[src/rtl/pc_unit_if.sv]
// Bus bundle for pc_unit: redirect requests in, PC and return-stack status out.
// The exc/epc pair exists only when PC_EXC_EN is defined.
interface pc_unit_if #(
    parameter int AW = 30
);
    logic          stall;
    logic          br_taken;
    logic [AW-1:0] br_target;
    logic          jump;
    logic          call;
    logic [AW-1:0] jump_target;
    logic          ret;
    logic [AW-1:0] pc;
    logic [AW-1:0] pc_plus1;
    logic          ras_empty;
    logic          ras_full;
    logic          ras_err;
`ifdef PC_EXC_EN
    logic          exc;
    logic [AW-1:0] epc;
`endif

    modport master (
        output stall, br_taken, br_target, jump, call, jump_target, ret,
`ifdef PC_EXC_EN
        output exc,
        input  epc,
`endif
        input  pc, pc_plus1, ras_empty, ras_full, ras_err
    );

    modport slave (
        input  stall, br_taken, br_target, jump, call, jump_target, ret,
`ifdef PC_EXC_EN
        input  exc,
        output epc,
`endif
        output pc, pc_plus1, ras_empty, ras_full, ras_err
    );
endinterface

[src/rtl/pc_unit.sv]
// Word-addressed program counter with stall hold and a circular return-address stack.
// Define PC_EXC_EN to add the exception redirect (exc in, epc out, EXC_VEC parameter).
module pc_unit #(
    parameter int          AW        = 30,
    parameter logic [AW-1:0] RESET_VEC = '0,
    parameter int          RAS_DEPTH = 4
`ifdef PC_EXC_EN
    ,
    parameter logic [AW-1:0] EXC_VEC   = AW'('h20)
`endif
) (
    input logic        clk,
    input logic        reset,
    pc_unit_if.slave   bus
);
    localparam int PW = $clog2(RAS_DEPTH);
    localparam int CW = PW + 1;

    logic [AW-1:0] pc_q;
    logic [AW-1:0] pc_nxt;
    logic [AW-1:0] pc_inc;
    logic [AW-1:0] ras_mem [RAS_DEPTH];
    logic [PW-1:0] wr_ptr;
    logic [PW-1:0] top_ptr;
    logic [CW-1:0] cnt_q;
    logic          err_q;
    logic          push;
    logic          pop;
    logic          err_set;

    assign pc_inc  = pc_q + AW'(1);
    assign top_ptr = wr_ptr - PW'(1);

    assign bus.pc        = pc_q;
    assign bus.pc_plus1  = pc_inc;
    assign bus.ras_empty = (cnt_q == '0);
    assign bus.ras_full  = (cnt_q == CW'(RAS_DEPTH));
    assign bus.ras_err   = err_q;

    // Priority chain: stall freezes everything, then ret > call > jump > branch.
    always_comb begin
        pc_nxt  = pc_q;
        push    = 1'b0;
        pop     = 1'b0;
        err_set = 1'b0;
        if (!bus.stall) begin
            if (bus.ret) begin
                if (cnt_q != '0) begin
                    pc_nxt = ras_mem[top_ptr];
                    pop    = 1'b1;
                end else begin
                    pc_nxt  = pc_inc;
                    err_set = 1'b1;
                end
            end else if (bus.call) begin
                pc_nxt = bus.jump_target;
                push   = 1'b1;
            end else if (bus.jump) begin
                pc_nxt = bus.jump_target;
            end else if (bus.br_taken) begin
                pc_nxt = bus.br_target;
            end else begin
                pc_nxt = pc_inc;
            end
        end
`ifdef PC_EXC_EN
        if (bus.exc) begin
            pc_nxt  = EXC_VEC;
            push    = 1'b0;
            pop     = 1'b0;
            err_set = 1'b0;
        end
`endif
    end

    always_ff @(posedge clk) begin
        if (!reset) begin
            pc_q   <= RESET_VEC;
            wr_ptr <= '0;
            cnt_q  <= '0;
            err_q  <= 1'b0;
        end else begin
            pc_q <= pc_nxt;
            if (push) begin
                // A push into a full stack overwrites the oldest slot; count saturates.
                wr_ptr <= wr_ptr + PW'(1);
                if (cnt_q != CW'(RAS_DEPTH)) cnt_q <= cnt_q + CW'(1);
            end else if (pop) begin
                wr_ptr <= top_ptr;
                cnt_q  <= cnt_q - CW'(1);
            end
            if (err_set) err_q <= 1'b1;
        end
    end

    // NOTE: stack storage has no reset; cnt_q alone decides which entries are valid.
    always_ff @(posedge clk) begin
        if (reset && push) ras_mem[wr_ptr] <= pc_inc;
    end

`ifdef PC_EXC_EN
    logic [AW-1:0] epc_q;
    assign bus.epc = epc_q;

    always_ff @(posedge clk) begin
        if (!reset)       epc_q <= '0;
        else if (bus.exc) epc_q <= pc_q;
    end
`endif
endmodule

[src/flat_wrapper.sv]
// flat-port wrapper written by rule: the top's interface ports become plain ports
module pc_unit_flat 
#(
    parameter int          AW        = 30,
    parameter logic [AW-1:0] RESET_VEC = '0,
    parameter int          RAS_DEPTH = 4

)
  (clk, reset, bus_stall, bus_br_taken, bus_br_target, bus_jump, bus_call, bus_jump_target, bus_ret, bus_pc, bus_pc_plus1, bus_ras_empty, bus_ras_full, bus_ras_err);
  pc_unit_if #(.AW(AW)) bus_i ();
  input logic clk;
  input logic reset;
  input wire logic [$bits(bus_i.stall)-1:0] bus_stall;
  input wire logic [$bits(bus_i.br_taken)-1:0] bus_br_taken;
  input wire logic [$bits(bus_i.br_target)-1:0] bus_br_target;
  input wire logic [$bits(bus_i.jump)-1:0] bus_jump;
  input wire logic [$bits(bus_i.call)-1:0] bus_call;
  input wire logic [$bits(bus_i.jump_target)-1:0] bus_jump_target;
  input wire logic [$bits(bus_i.ret)-1:0] bus_ret;
  output wire logic [$bits(bus_i.pc)-1:0] bus_pc;
  output wire logic [$bits(bus_i.pc_plus1)-1:0] bus_pc_plus1;
  output wire logic [$bits(bus_i.ras_empty)-1:0] bus_ras_empty;
  output wire logic [$bits(bus_i.ras_full)-1:0] bus_ras_full;
  output wire logic [$bits(bus_i.ras_err)-1:0] bus_ras_err;
  assign bus_i.stall = bus_stall;
  assign bus_i.br_taken = bus_br_taken;
  assign bus_i.br_target = bus_br_target;
  assign bus_i.jump = bus_jump;
  assign bus_i.call = bus_call;
  assign bus_i.jump_target = bus_jump_target;
  assign bus_i.ret = bus_ret;
  assign bus_pc = bus_i.pc;
  assign bus_pc_plus1 = bus_i.pc_plus1;
  assign bus_ras_empty = bus_i.ras_empty;
  assign bus_ras_full = bus_i.ras_full;
  assign bus_ras_err = bus_i.ras_err;
  pc_unit #(.AW(AW), .RESET_VEC(RESET_VEC), .RAS_DEPTH(RAS_DEPTH)) u_core (.clk(clk), .reset(reset), .bus(bus_i));
endmodule
[config.mk]
export PLATFORM = ihp-sg13g2
export DESIGN_NAME = pc_unit_flat
export DESIGN_NICKNAME = d
export VERILOG_FILES = /design/src/rtl/pc_unit_if.sv /design/src/rtl/pc_unit.sv /design/src/flat_wrapper.sv
export SDC_FILE = /design/constraint.sdc
export NUM_CORES = 1
export LEC_CHECK = 0
export ABC_CLOCK_PERIOD_IN_PS = 2100
export BUFFER_PORTS_ARGS = -buffer_cell sg13g2_buf_2
export CAP_MARGIN = 20
export CORE_MARGIN = 35
export CORE_UTILIZATION = 59
export CTS_BUF_LIST = sg13g2_buf_4 sg13g2_buf_8
export CTS_CLUSTER_SIZE = 7
export DETAILED_ROUTE_END_ITERATION = 10
export MAX_ROUTING_LAYER = Metal4
export PLACE_DENSITY = 0.83
export SETUP_SLACK_MARGIN = 0.05
export SLEW_MARGIN = 10
export SYNTH_ARGS = -nofsm -noshare
export SYNTH_HDL_FRONTEND = slang
export SYNTH_SLANG_ARGS = --single-unit
[constraint.sdc]
create_clock -name clk -period 2.1 [get_ports clk]
set_input_delay 0.525 -clock clk [delete_from_list [all_inputs] [get_ports clk]]
set_output_delay 0.525 -clock clk [all_outputs]
set_load 0.005 [all_outputs]
Word-level counts from Yosys, hierarchy flattened
Memories as Yosys holds them, arrays and structs flattened.
Index checks and enable logic that the tools add are counted.
Cells by class
  add/sub/neg operators: 5
  reduce and logical (&&, ||, !) cells: 5
  muxes and demuxes: 21
  equal/unequal tests: 3
Operators by type and width (number)
  $mux W30: 5
  $add A30 B1 Y30 const B: 1
  $mux W1: 11
  $mux W3: 3
  $mux W2: 2
  $add A3 B1 Y3 const B: 1
  $eq A3 B3 Y1 const B: 1
  $logic_not A3 Y1: 1
  $ne A3 B3 Y1 const B: 1
  $reduce_bool A3 Y1: 1
  $sub A3 B1 Y3 const B: 1
  $add A2 B1 Y2 const B: 1
  $ne A2 B2 Y1 const B: 1
  $reduce_and A2 Y1: 1
  $reduce_bool A2 Y1: 1
  $sub A2 B1 Y2 const B: 1
  $logic_and A1 B1 Y1: 1
Word-level totals
  bits in writable memories: 120
  word-level logic and storage cells: 39
  memories kept: 1
  input bits: 67
  flip-flop bits (word level): 36
  output and inout bits: 63
Memory list
  u_core.ras_mem: depth 4, bits a word 30, rd ports 1, clocked after Yosys merged registers in 0, write ports 1, RTL line pc_unit.sv:22  | logic [AW-1:0] ras_mem [RAS_DEPTH];

Longest topological paths before layout
Gate-level depths: netlist of run 1.
  depth in word-level cells: 6
  depth in mapped cells: 10

Worst setup path before layout of run 1
No wires, ideal clock.
  kind: register to output
  from: register u_core.pc_q[0], in the netlist u_core.bus.pc[0]
  to: output port bus_pc_plus1[29]
  setup slack: 0.193 ns
  cell stages (with the launch flop): 9
  arrival time: 1.382 ns
  cell sequence: dfrbpq_1 > buf_16 > nand4_1 > buf_4 > nor4_2 > nand4_1 > nor2_2 > xnor2_1 > inv_1
Between the ends
  cells in the longest elaborated chain, start to end: 1
RTL lines
  from (decl): RTL line pc_unit.sv:19  | logic [AW-1:0] pc_q;
  from (signal assigned): RTL line pc_unit.sv:83  | pc_q <= pc_nxt;
  $add A30 B1 Y30: RTL line pc_unit.sv:31  | assign pc_inc = pc_q + AW'(1);
  to (decl): RTL line flat_wrapper.sv:21  | output wire logic [$bits(bus_i.pc_plus1)-1:0] bus_pc_plus1;
Every way passes these cells.

Worst setup path after layout of run 1
  from: register u_core.pc_q[9], in the netlist u_core.bus.pc[9]
  to: register u_core.pc_q[18], in the netlist u_core.bus.pc[18]
Between the ends
  cells in the longest elaborated chain, start to end: 5
  elaborated cells between the ends (all ways): 6
RTL lines
  $add A30 B1 Y30 *: RTL line pc_unit.sv:31
  $mux W30: RTL line pc_unit.sv:60  | end else if (bus.br_taken) begin
  $mux W30: RTL line pc_unit.sv:58  | end else if (bus.jump) begin
  $mux W30: RTL line pc_unit.sv:55  | end else if (bus.call) begin
  $mux W30 *: RTL line pc_unit.sv:47  | if (bus.ret) begin
Every way passes the cells marked *; elsewhere a longest branch is shown, timed or not.
A chain may end at the register's enable or synchronous reset.

==> results of run 1 <==
[placed cells by master (no fill, tap or decap), types with 8 or more instances in the layout]
cell type  count
a21o_1        19
a21oi_1       94
a221oi_1      10
a22oi_1       15
and3_1         9
buf_1        177
buf_2        148
buf_8         54
dfrbpq_1     148
dfrbpq_2       8
inv_1         45
mux2_1        30
mux4_1        30
nand2_1       93
nand2b_1       9
nand3_1       47
nand4_1       10
nor2_1        85
nor3_1        16
nor4_1         8
o21ai_1       99
or2_1         11
tiehi        156
xnor2_1       16
xor2_1        16
[logic make-up (layout without fill, tap and decap cells)]
group | after synthesis | in the layout
flip-flops | 156 | 156
XOR/XNOR | 32 | 32
AO/OA/AOI/OAI | 237 | 237
multiplexers | 60 | 60
other | 1 | 156
AND/OR/NAND/NOR | 328 | 328
buffers and inverters | 130 | 430
[worst max-delay path, stage by stage (launching register included)]
cell and delay (ns):
dfrbpq_1 0.19, nand4_1 0.12, buf_4 0.11, nor4_2 0.17, buf_2 0.14, buf_2 0.11
nand3_1 0.17, buf_1 0.12, buf_1 0.08, buf_1 0.06, buf_1 0.07, buf_1 0.07
buf_1 0.07, buf_1 0.07, buf_1 0.06, buf_1 0.07, buf_1 0.08, buf_1 0.07
buf_1 0.07, buf_1 0.07, a21oi_1 0.07, nor4_1 0.07
[synth_stat cells (2+ instances only)]
| master | count | area [µm²] |
|---|---|---|
| a21o_1 | 19 | 241 |
| a21oi_1 | 94 | 853 |
| a221oi_1 | 10 | 145 |
| a22oi_1 | 15 | 163 |
| and2_1 | 6 | 54.4 |
| and3_1 | 9 | 114 |
| and4_1 | 7 | 102 |
| buf_1 | 72 | 523 |
| buf_2 | 5 | 45.4 |
| buf_4 | 8 | 116 |
| buf_8 | 2 | 47.2 |
| dfrbpq_1 | 156 | 7640 |
| inv_1 | 42 | 229 |
| mux2_1 | 30 | 544 |
| mux4_1 | 30 | 1140 |
| nand2_1 | 95 | 689 |
| nand2b_1 | 9 | 81.6 |
| nand3_1 | 47 | 426 |
| nand3b_1 | 5 | 63.5 |
| nand4_1 | 10 | 109 |
| nor2_1 | 88 | 639 |
| nor2b_1 | 3 | 27.2 |
| nor3_1 | 18 | 163 |
| nor4_1 | 9 | 98.0 |
| o21ai_1 | 99 | 898 |
| or2_1 | 11 | 99.8 |
| or3_1 | 2 | 25.4 |
| or4_1 | 4 | 58.1 |
| xnor2_1 | 16 | 232 |
| xor2_1 | 16 | 232 |
[timing repair]
action | 4_1_cts | 5_1_grt
endpoints found under the setup margin | 21 | 22
resized for setup | 11 | 18
setup buffers | 34 | 42
pin swaps | 15 | 19
[layer usage]
| layer | part of all wire, % | vias to the layer above | global-route usage (%) |
|---|---|---|---|
| Metal5 | 0 | - | - |
| Metal4 | 8.6 | 0 | 0.678 |
| Metal3 | 40 | 466 | 14.5 |
| Metal2 | 51 | 3952 | 25.1 |
| Metal1 | - | 4213 | - |
[final cells by class]
cell class | count | area share (%)
Sequential cell | 156 | 37.6
Inverter | 42 | 1.13
Clock inverter | 4 | 0.107
Multi-Input combinational cell | 657 | 36.0
Timing Repair Buffer | 335 | 13.9
Tie cell | 156 | 5.57
Clock buffer | 49 | 5.68
[power groups by stage]
stage	Clock, mW	Sequential [mW]	Combinational, mW
after floorplan	0	4.60	0.543
after global routing	2.76	4.65	0.951
after detailed placement	0	4.65	0.811
after CTS	2.61	4.62	0.838
after global placement	0	4.63	0.788
final	2.61	4.63	0.867
[through the flow]
stage	instance area, µm²	instances
3_5_place_dp	18500	1270
4_1_cts	20000	1357
5_1_grt	20300	1399
3_3_place_gp	18500	1270
2_1_floorplan	17100	1099
6_report	20300	1399
[registers in the layout (all words and copies together) (netlist names)]
signal,flops
u_core.bus.pc,30
u_core.wr_ptr,2
u_core.bus.ras_err,1
u_core.cnt_q,3
u_core.ras_mem,120
[final timing paths]
| check | from | endpoint | slack [ns] | cells after the start |
|---|---|---|---|---|
| worst min register to register | u_core.ras_mem[3][10] | u_core.ras_mem[3][10] | 0.28 | 2 |
| worst min-delay path | u_core.ras_mem[3][10] | u_core.ras_mem[3][10] | 0.28 | 2 |
| worst max register to register | u_core.bus.pc[9] | u_core.bus.pc[18] | -0.12 | 21 |
| worst max-delay path | u_core.bus.pc[9] | u_core.bus.pc[18] | -0.12 | 21 |
==> impl_results.md, run 1 <==
* Routability cong. at between 0.6 and 0.7
* Longest Clk Path Bufs at 3
* Setup Crit Path Kind: register to register
* Total power per unit cell area at around 400 mW/mm²
* WHS at between 0.2 and 0.3 ns
* I/O pin total at between 100 and 150
* WP data arrival at about 2.4 ns
* Mux share of post-synthesis cell area at between 10% and 20%
* Worst path required time at ~2.3 ns
* Root Driver: buf_8
* Routed via count at ~8600
* Syn Area/Cell at 16.9 µm²
* Critical path peak fanout at 5
* TritonRoute pass-1 iters at 5
* Netlist cell types at 37
* Maximum clock rate at approximately 450 MHz
* Crit. End Element: register
* TritonCTS clock tree: built
* First-pass GRT wire length at around 61000 µm
* Total power at slightly above 8 mW
* GR Util All Layers at around 13%
* FILL cells at between 1000 and 1500
* Global route total overflow at 0
* Fraction of synthesized cell area in xor and xnor cells at under 10%
* Worst skew pair latency at about 0.31 ns
* WL per Instance at between 30 and 40 µm
* Final Skew at approximately 0.0067 ns
* Core Area at 0.0261 mm²
* Tap Cells at 0
* Initial core utilization at 61.1%
* Sw Share at between 10% and 20%
* Hold/Removal Path Class: register to register
* Simple-gate share of the synthesized area at ~18%
* Largest family of logic cells by synthesized area: simple AND/OR/NAND/NOR gates
* CTS buffer count at between 40 and 50
* Clock sink total at roughly 160
* Worst vdd ir at between 5000 and 6000 µV
* Synth Flop Type: dfrbpq_1
* Failing checks: max-fanout violations, negative setup slack
* Area grow syn2layout at 27.7%
* Max-fanout violation count at 1
* PortBufs at 129
* Total of max-cap violations at 0
* Reg area at around 0.0077 mm²
* Routed wl Metal4 at 3630 µm
* # H-tree levels at 5
* Post-Syn Area at between 0.015 and 0.02 mm²
* Min Clock Period, post-route at around 2.2 ns
* DRT Metal2 WL at around 22000 µm
* Final nets at about 1500
* Post-synthesis compound-gate area fraction at between 10% and 20%
* Vias in the first global route at about 8300
* Pin count of the biggest net entering global routing at 17
* Internal cell power at 6.57 mW
* Pre-CTS WS at -0.0398 ns
* DIE AREA at between 0.05 and 0.06 mm²
* Slew HR at about four fifths
* ANT cells at 0
* Type of origin of the critical path: register
* RSZ-0062 raised after global routing: yes
* Detailed Place HPWL at between 30000 and 40000 µm
* Endpoints failing hold at 0
* Clock power share at around a third
* Ratio of cells with drive above 1 in the final layout at 16.5%
* Leakage at roughly 500 nW
* Drc violations at 0
* Yosys warnings at 1
* P_sw at approximately 1.5 mW
* Flop pwr share at 57.1%
* Final WS setup at -0.122 ns
* Final ANT Viol Nets at 0
* Max Slew Vio Count at 0
* Total length of routed wires at 42300 µm
* Synthesized flop and latch total at 156
* Die W at 234 µm
* Initial antenna violation count at 0
* Worst slew pin tran at between 0.5 and 0.6 ns
* Clock slew at reported path FFs at roughly 0.030 ns
* Overall die height at approximately 230 µm
* Post-CTS Hold Buffers at 0
* Status: finished with violations
* Setup TNS at -0.372 ns
* Multi-input gate area at between 0.007 and 0.008 mm²
* Sequential area share after synthesis at 48.0%
* Post-synthesis cell count at around 940
* Mean number of vias per cell at 6.17
* Row count at 42
* Metal3 WL at between 15000 and 20000 µm
* Setup Viol. Count Final at 7
* Post-route core utilization at roughly four fifths
* First DRT Iteration DRCs at about 800
* Final Cycle Share at 106%
* Gate power share at roughly a tenth
Note: power is estimated with default switching activity, not from simulation.
==> inputs of run 2 (changes only) <==
--- a/config.mk
+++ b/config.mk
@@ -5,7 +5,7 @@
 export SDC_FILE = /design/constraint.sdc
 export NUM_CORES = 1
 export LEC_CHECK = 0
-export ABC_CLOCK_PERIOD_IN_PS = 2100
+export ABC_CLOCK_PERIOD_IN_PS = 2360
 export BUFFER_PORTS_ARGS = -buffer_cell sg13g2_buf_2
 export CAP_MARGIN = 20
 export CORE_MARGIN = 35
==> constraint.sdc (replaced) <==
create_clock -name clk -period 2.36 [get_ports clk]
set_input_delay 0.59 -clock clk [delete_from_list [all_inputs] [get_ports clk]]
set_output_delay 0.59 -clock clk [all_outputs]
set_load 0.005 [all_outputs]
==> run 2 against run 1 <==
Effect of this change:
- the run ends with max-fanout violations unresolved
- critical path type is now register to output pin
- via count is 2.4% lower
- non-clock buffer count is 39 lower
- design area is 2.1% lower
- routed wire length is 3.6% lower
- combinational power is 13% lower
- die area stayed put
- register-to-register slack better by 0.29 ns
- hold slack hardly changed
- largest cell class unchanged
==> impl_results.md, run 2 (same netlist as run 1, synthesis figures left out) <==
* FILL cells at 1084 (+3.6%)
* Die W at 234 µm (unchanged)
* GR Util All Layers at 13.2% (-0.33 points)
* Tap Cells at 0 (unchanged)
* Status: finished with violations
* Drc violations at 0 (unchanged)
* Leakage at 515 nW (+3.2%)
* Pre-CTS WS at 0.0997 ns (+0.140 ns)
* Crit. End Element: output pin
* Worst vdd ir at 4000 µV (-31%)
* Setup TNS at 0 ns (+0.372 ns)
* Clock slew at reported path FFs at 0.03 ns (about the same)
* Min Clock Period, post-route at about 2.2 ns
* Global route total overflow at 0 (unchanged)
* ANT cells at 0 (unchanged)
* # H-tree levels at 5 (unchanged)
* DIE AREA at 0.0549 mm² (unchanged)
* Initial core utilization at 61.1% (unchanged)
* Maximum clock rate at 446 MHz
* Total power per unit cell area at 362 mW/mm² (-9.1%)
* Critical Path Start: u_core.bus.pc[9]
* Row count at 42 (unchanged)
* WL per Instance at 30.0 µm (-0.89%)
* WP data arrival at 1.65 ns (-0.75 ns)
* Max Slew Vio Count at 0 (unchanged)
* Hold/Removal Path Class: register to register
* Worst skew pair latency at 0.31 ns (about the same)
* Clock sink total at 156 (unchanged)
* First DRT Iteration DRCs at 559 (-29%)
* Routed wl Metal4 at 2540 µm (-30%)
* Area grow syn2layout at 25.0%
* RSZ-0062 raised after global routing: no
* R2R Setup Slk at 0.17 ns (+0.29 ns)
* Flop pwr share at 57.0% (about the same)
* Sw Share at 19.0% (+0.13 points)
* Pin count of the biggest net entering global routing at 17 (unchanged)
* Largest Register: u_core.ras_mem
* Vias in the first global route at 8188 (-1.7%)
* Initial antenna violation count at 0 (unchanged)
* Placed cell count at 1258 (-0.94%)
* Total of max-cap violations at 0 (unchanged)
* TritonCTS clock tree: built
* First-pass GRT wire length at 60000 µm (-1.7%)
* Routed via count at 8426 (-2.4%)
* Final WS setup at 0.117 ns (+0.238 ns)
* Max reg flops at 120 (unchanged)
* HP Start: u_core.ras_mem[1][8]
* Root Driver: buf_8
* Most frequent cells in the layout: 157 x buf_1, 156 x tiehi, 148 x dfrbpq_1
* Post-CTS Hold Buffers at 0 (unchanged)
* Reg2reg start: u_core.bus.pc[9]
* Endpoints failing hold at 0 (unchanged)
* Critical path peak fanout at 7 (+2)
* Worst slew pin tran at 0.462 ns (-0.0394 ns)
* Final nets at 1425 (-2.7%)
* TritonRoute pass-1 iters at 4 (-1)
* CTS buffer count at 49 (unchanged)
* Ratio of cells with drive above 1 in the final layout at 15.2% (-1.3 points)
* Commonest non-fill, non-tap cell in the layout: buf_1
* Final ANT Viol Nets at 0 (unchanged)
* Final Skew at 0.00897 ns (+0.00231 ns)
* Top sig layer: Metal4
* DRT Metal2 WL at 21400 µm (-0.97%)
* Overall die height at 234 µm (unchanged)
* Longest Clk Path Bufs at 3 (unchanged)
* I/O pin total at 130 (unchanged)
* Total length of routed wires at 40800 µm (-3.6%)
* Worst path required time at 1.77 ns (-0.51 ns)
* Failing checks: max-fanout violations
* PortBufs at 129 (unchanged)
* Type of origin of the critical path: register
* Final Cycle Share at a little over nine tenths
* Routability cong. at 0.646 (+1.1%)
* Layout Cells excl Fill at 1360 (-2.8%)
* Detailed Place HPWL at 31500 µm (-1.1%)
* Clock power share at 32.5% (+0.3 points)
* Gate power share at 10.5% (-0.2 points)
* Internal cell power at 5.84 mW (-11%)
* Setup Crit Path Kind: register to output pin
* Core Area at 0.0261 mm² (unchanged)
* Max-fanout violation count at 1 (unchanged)
* Setup Viol. Count Final at 0 (-7)
* Mean number of vias per cell at 6.20 (+0.42%)
* Total power at 7.22 mW (-11%)
* P_sw at 1.37 mW (-10%)
* Slew HR at 81.6% (+1.6 points)
* Metal3 WL at 16800 µm (-1.4%)
## run 2: cell types whose count changed in the layout (fill, tap and decap cells not counted), moves of 2 or more
cell     previous run  this run
buf_1             177       157
nor2_2              4         2
buf_8              54        49
buf_4               5         3
buf_2             148       136
nand2_2             2         0
nand2_1            93        95
nor2_1             85        87
## run 2: worst paths after layout
path / end / depth (start not counted)
setup / recovery: bus_pc_plus1[21] / 8
hold / removal: u_core.ras_mem[1][8] / 2
setup reg to reg: u_core.bus.pc[15] / 17
hold reg to reg: u_core.ras_mem[1][8] / 2
## run 2: worst max-delay path, cell delays in order (launching register included)
cell and delay (ns):
dfrbpq_2 0.21, nand4_1 0.13, buf_2 0.12, or4_2 0.35
nor3_2 0.18, xnor2_1 0.13, buf_2 0.11, inv_1 0.04
buf_2 0.08
## run 2: layer usage
metal	vias to the layer above	track usage [%]
Metal3	424	14.5
Metal5	-	-
Metal2	3870	24.5
Metal4	0	0.226
Metal1	4132	-
## run 2: power groups by stage
stage               clock, mW  sequential, mW  combinational (mW)
finish                   2.34            4.12               0.755
global route             2.46            4.13               0.831
CTS                      2.34            4.11               0.731
detailed placement          0            4.14               0.711
global placement            0            4.13               0.690
floorplan                   0            4.09               0.483
## run 2: final cells by class
cell class / instances / area [µm²] / share of cell area, %
clock buffer: 49 / 1160 / 5.80
clock inverter: 4 / 21.8 / 0.109
inverter: 42 / 230 / 1.16
multi-input combinational: 657 / 7300 / 36.7
sequential: 156 / 7660 / 38.4
tie: 156 / 1130 / 5.68
timing repair buffer: 296 / 2420 / 12.1
## run 2: repair_timing
| action | 4_1_cts | 5_1_grt |
|---|---|---|
| setup endpoints to repair | 16 | 23 |
| pin swaps | 14 | 9 |
| cloned | 0 | 0 |
| gates resized for setup | 3 | 16 |
| setup buffers | 25 | 25 |
## run 2: stage by stage
step           instance area, µm²  hold slack, ns  util [%]
3_3_place_gp                18300           0.271      70.3
6_report                    19900           0.281      76.4
3_5_place_dp                18300           0.277      70.3
2_1_floorplan               17100           0.262         -
5_1_grt                     19900           0.301      76.4
4_1_cts                     19700           0.283      75.5
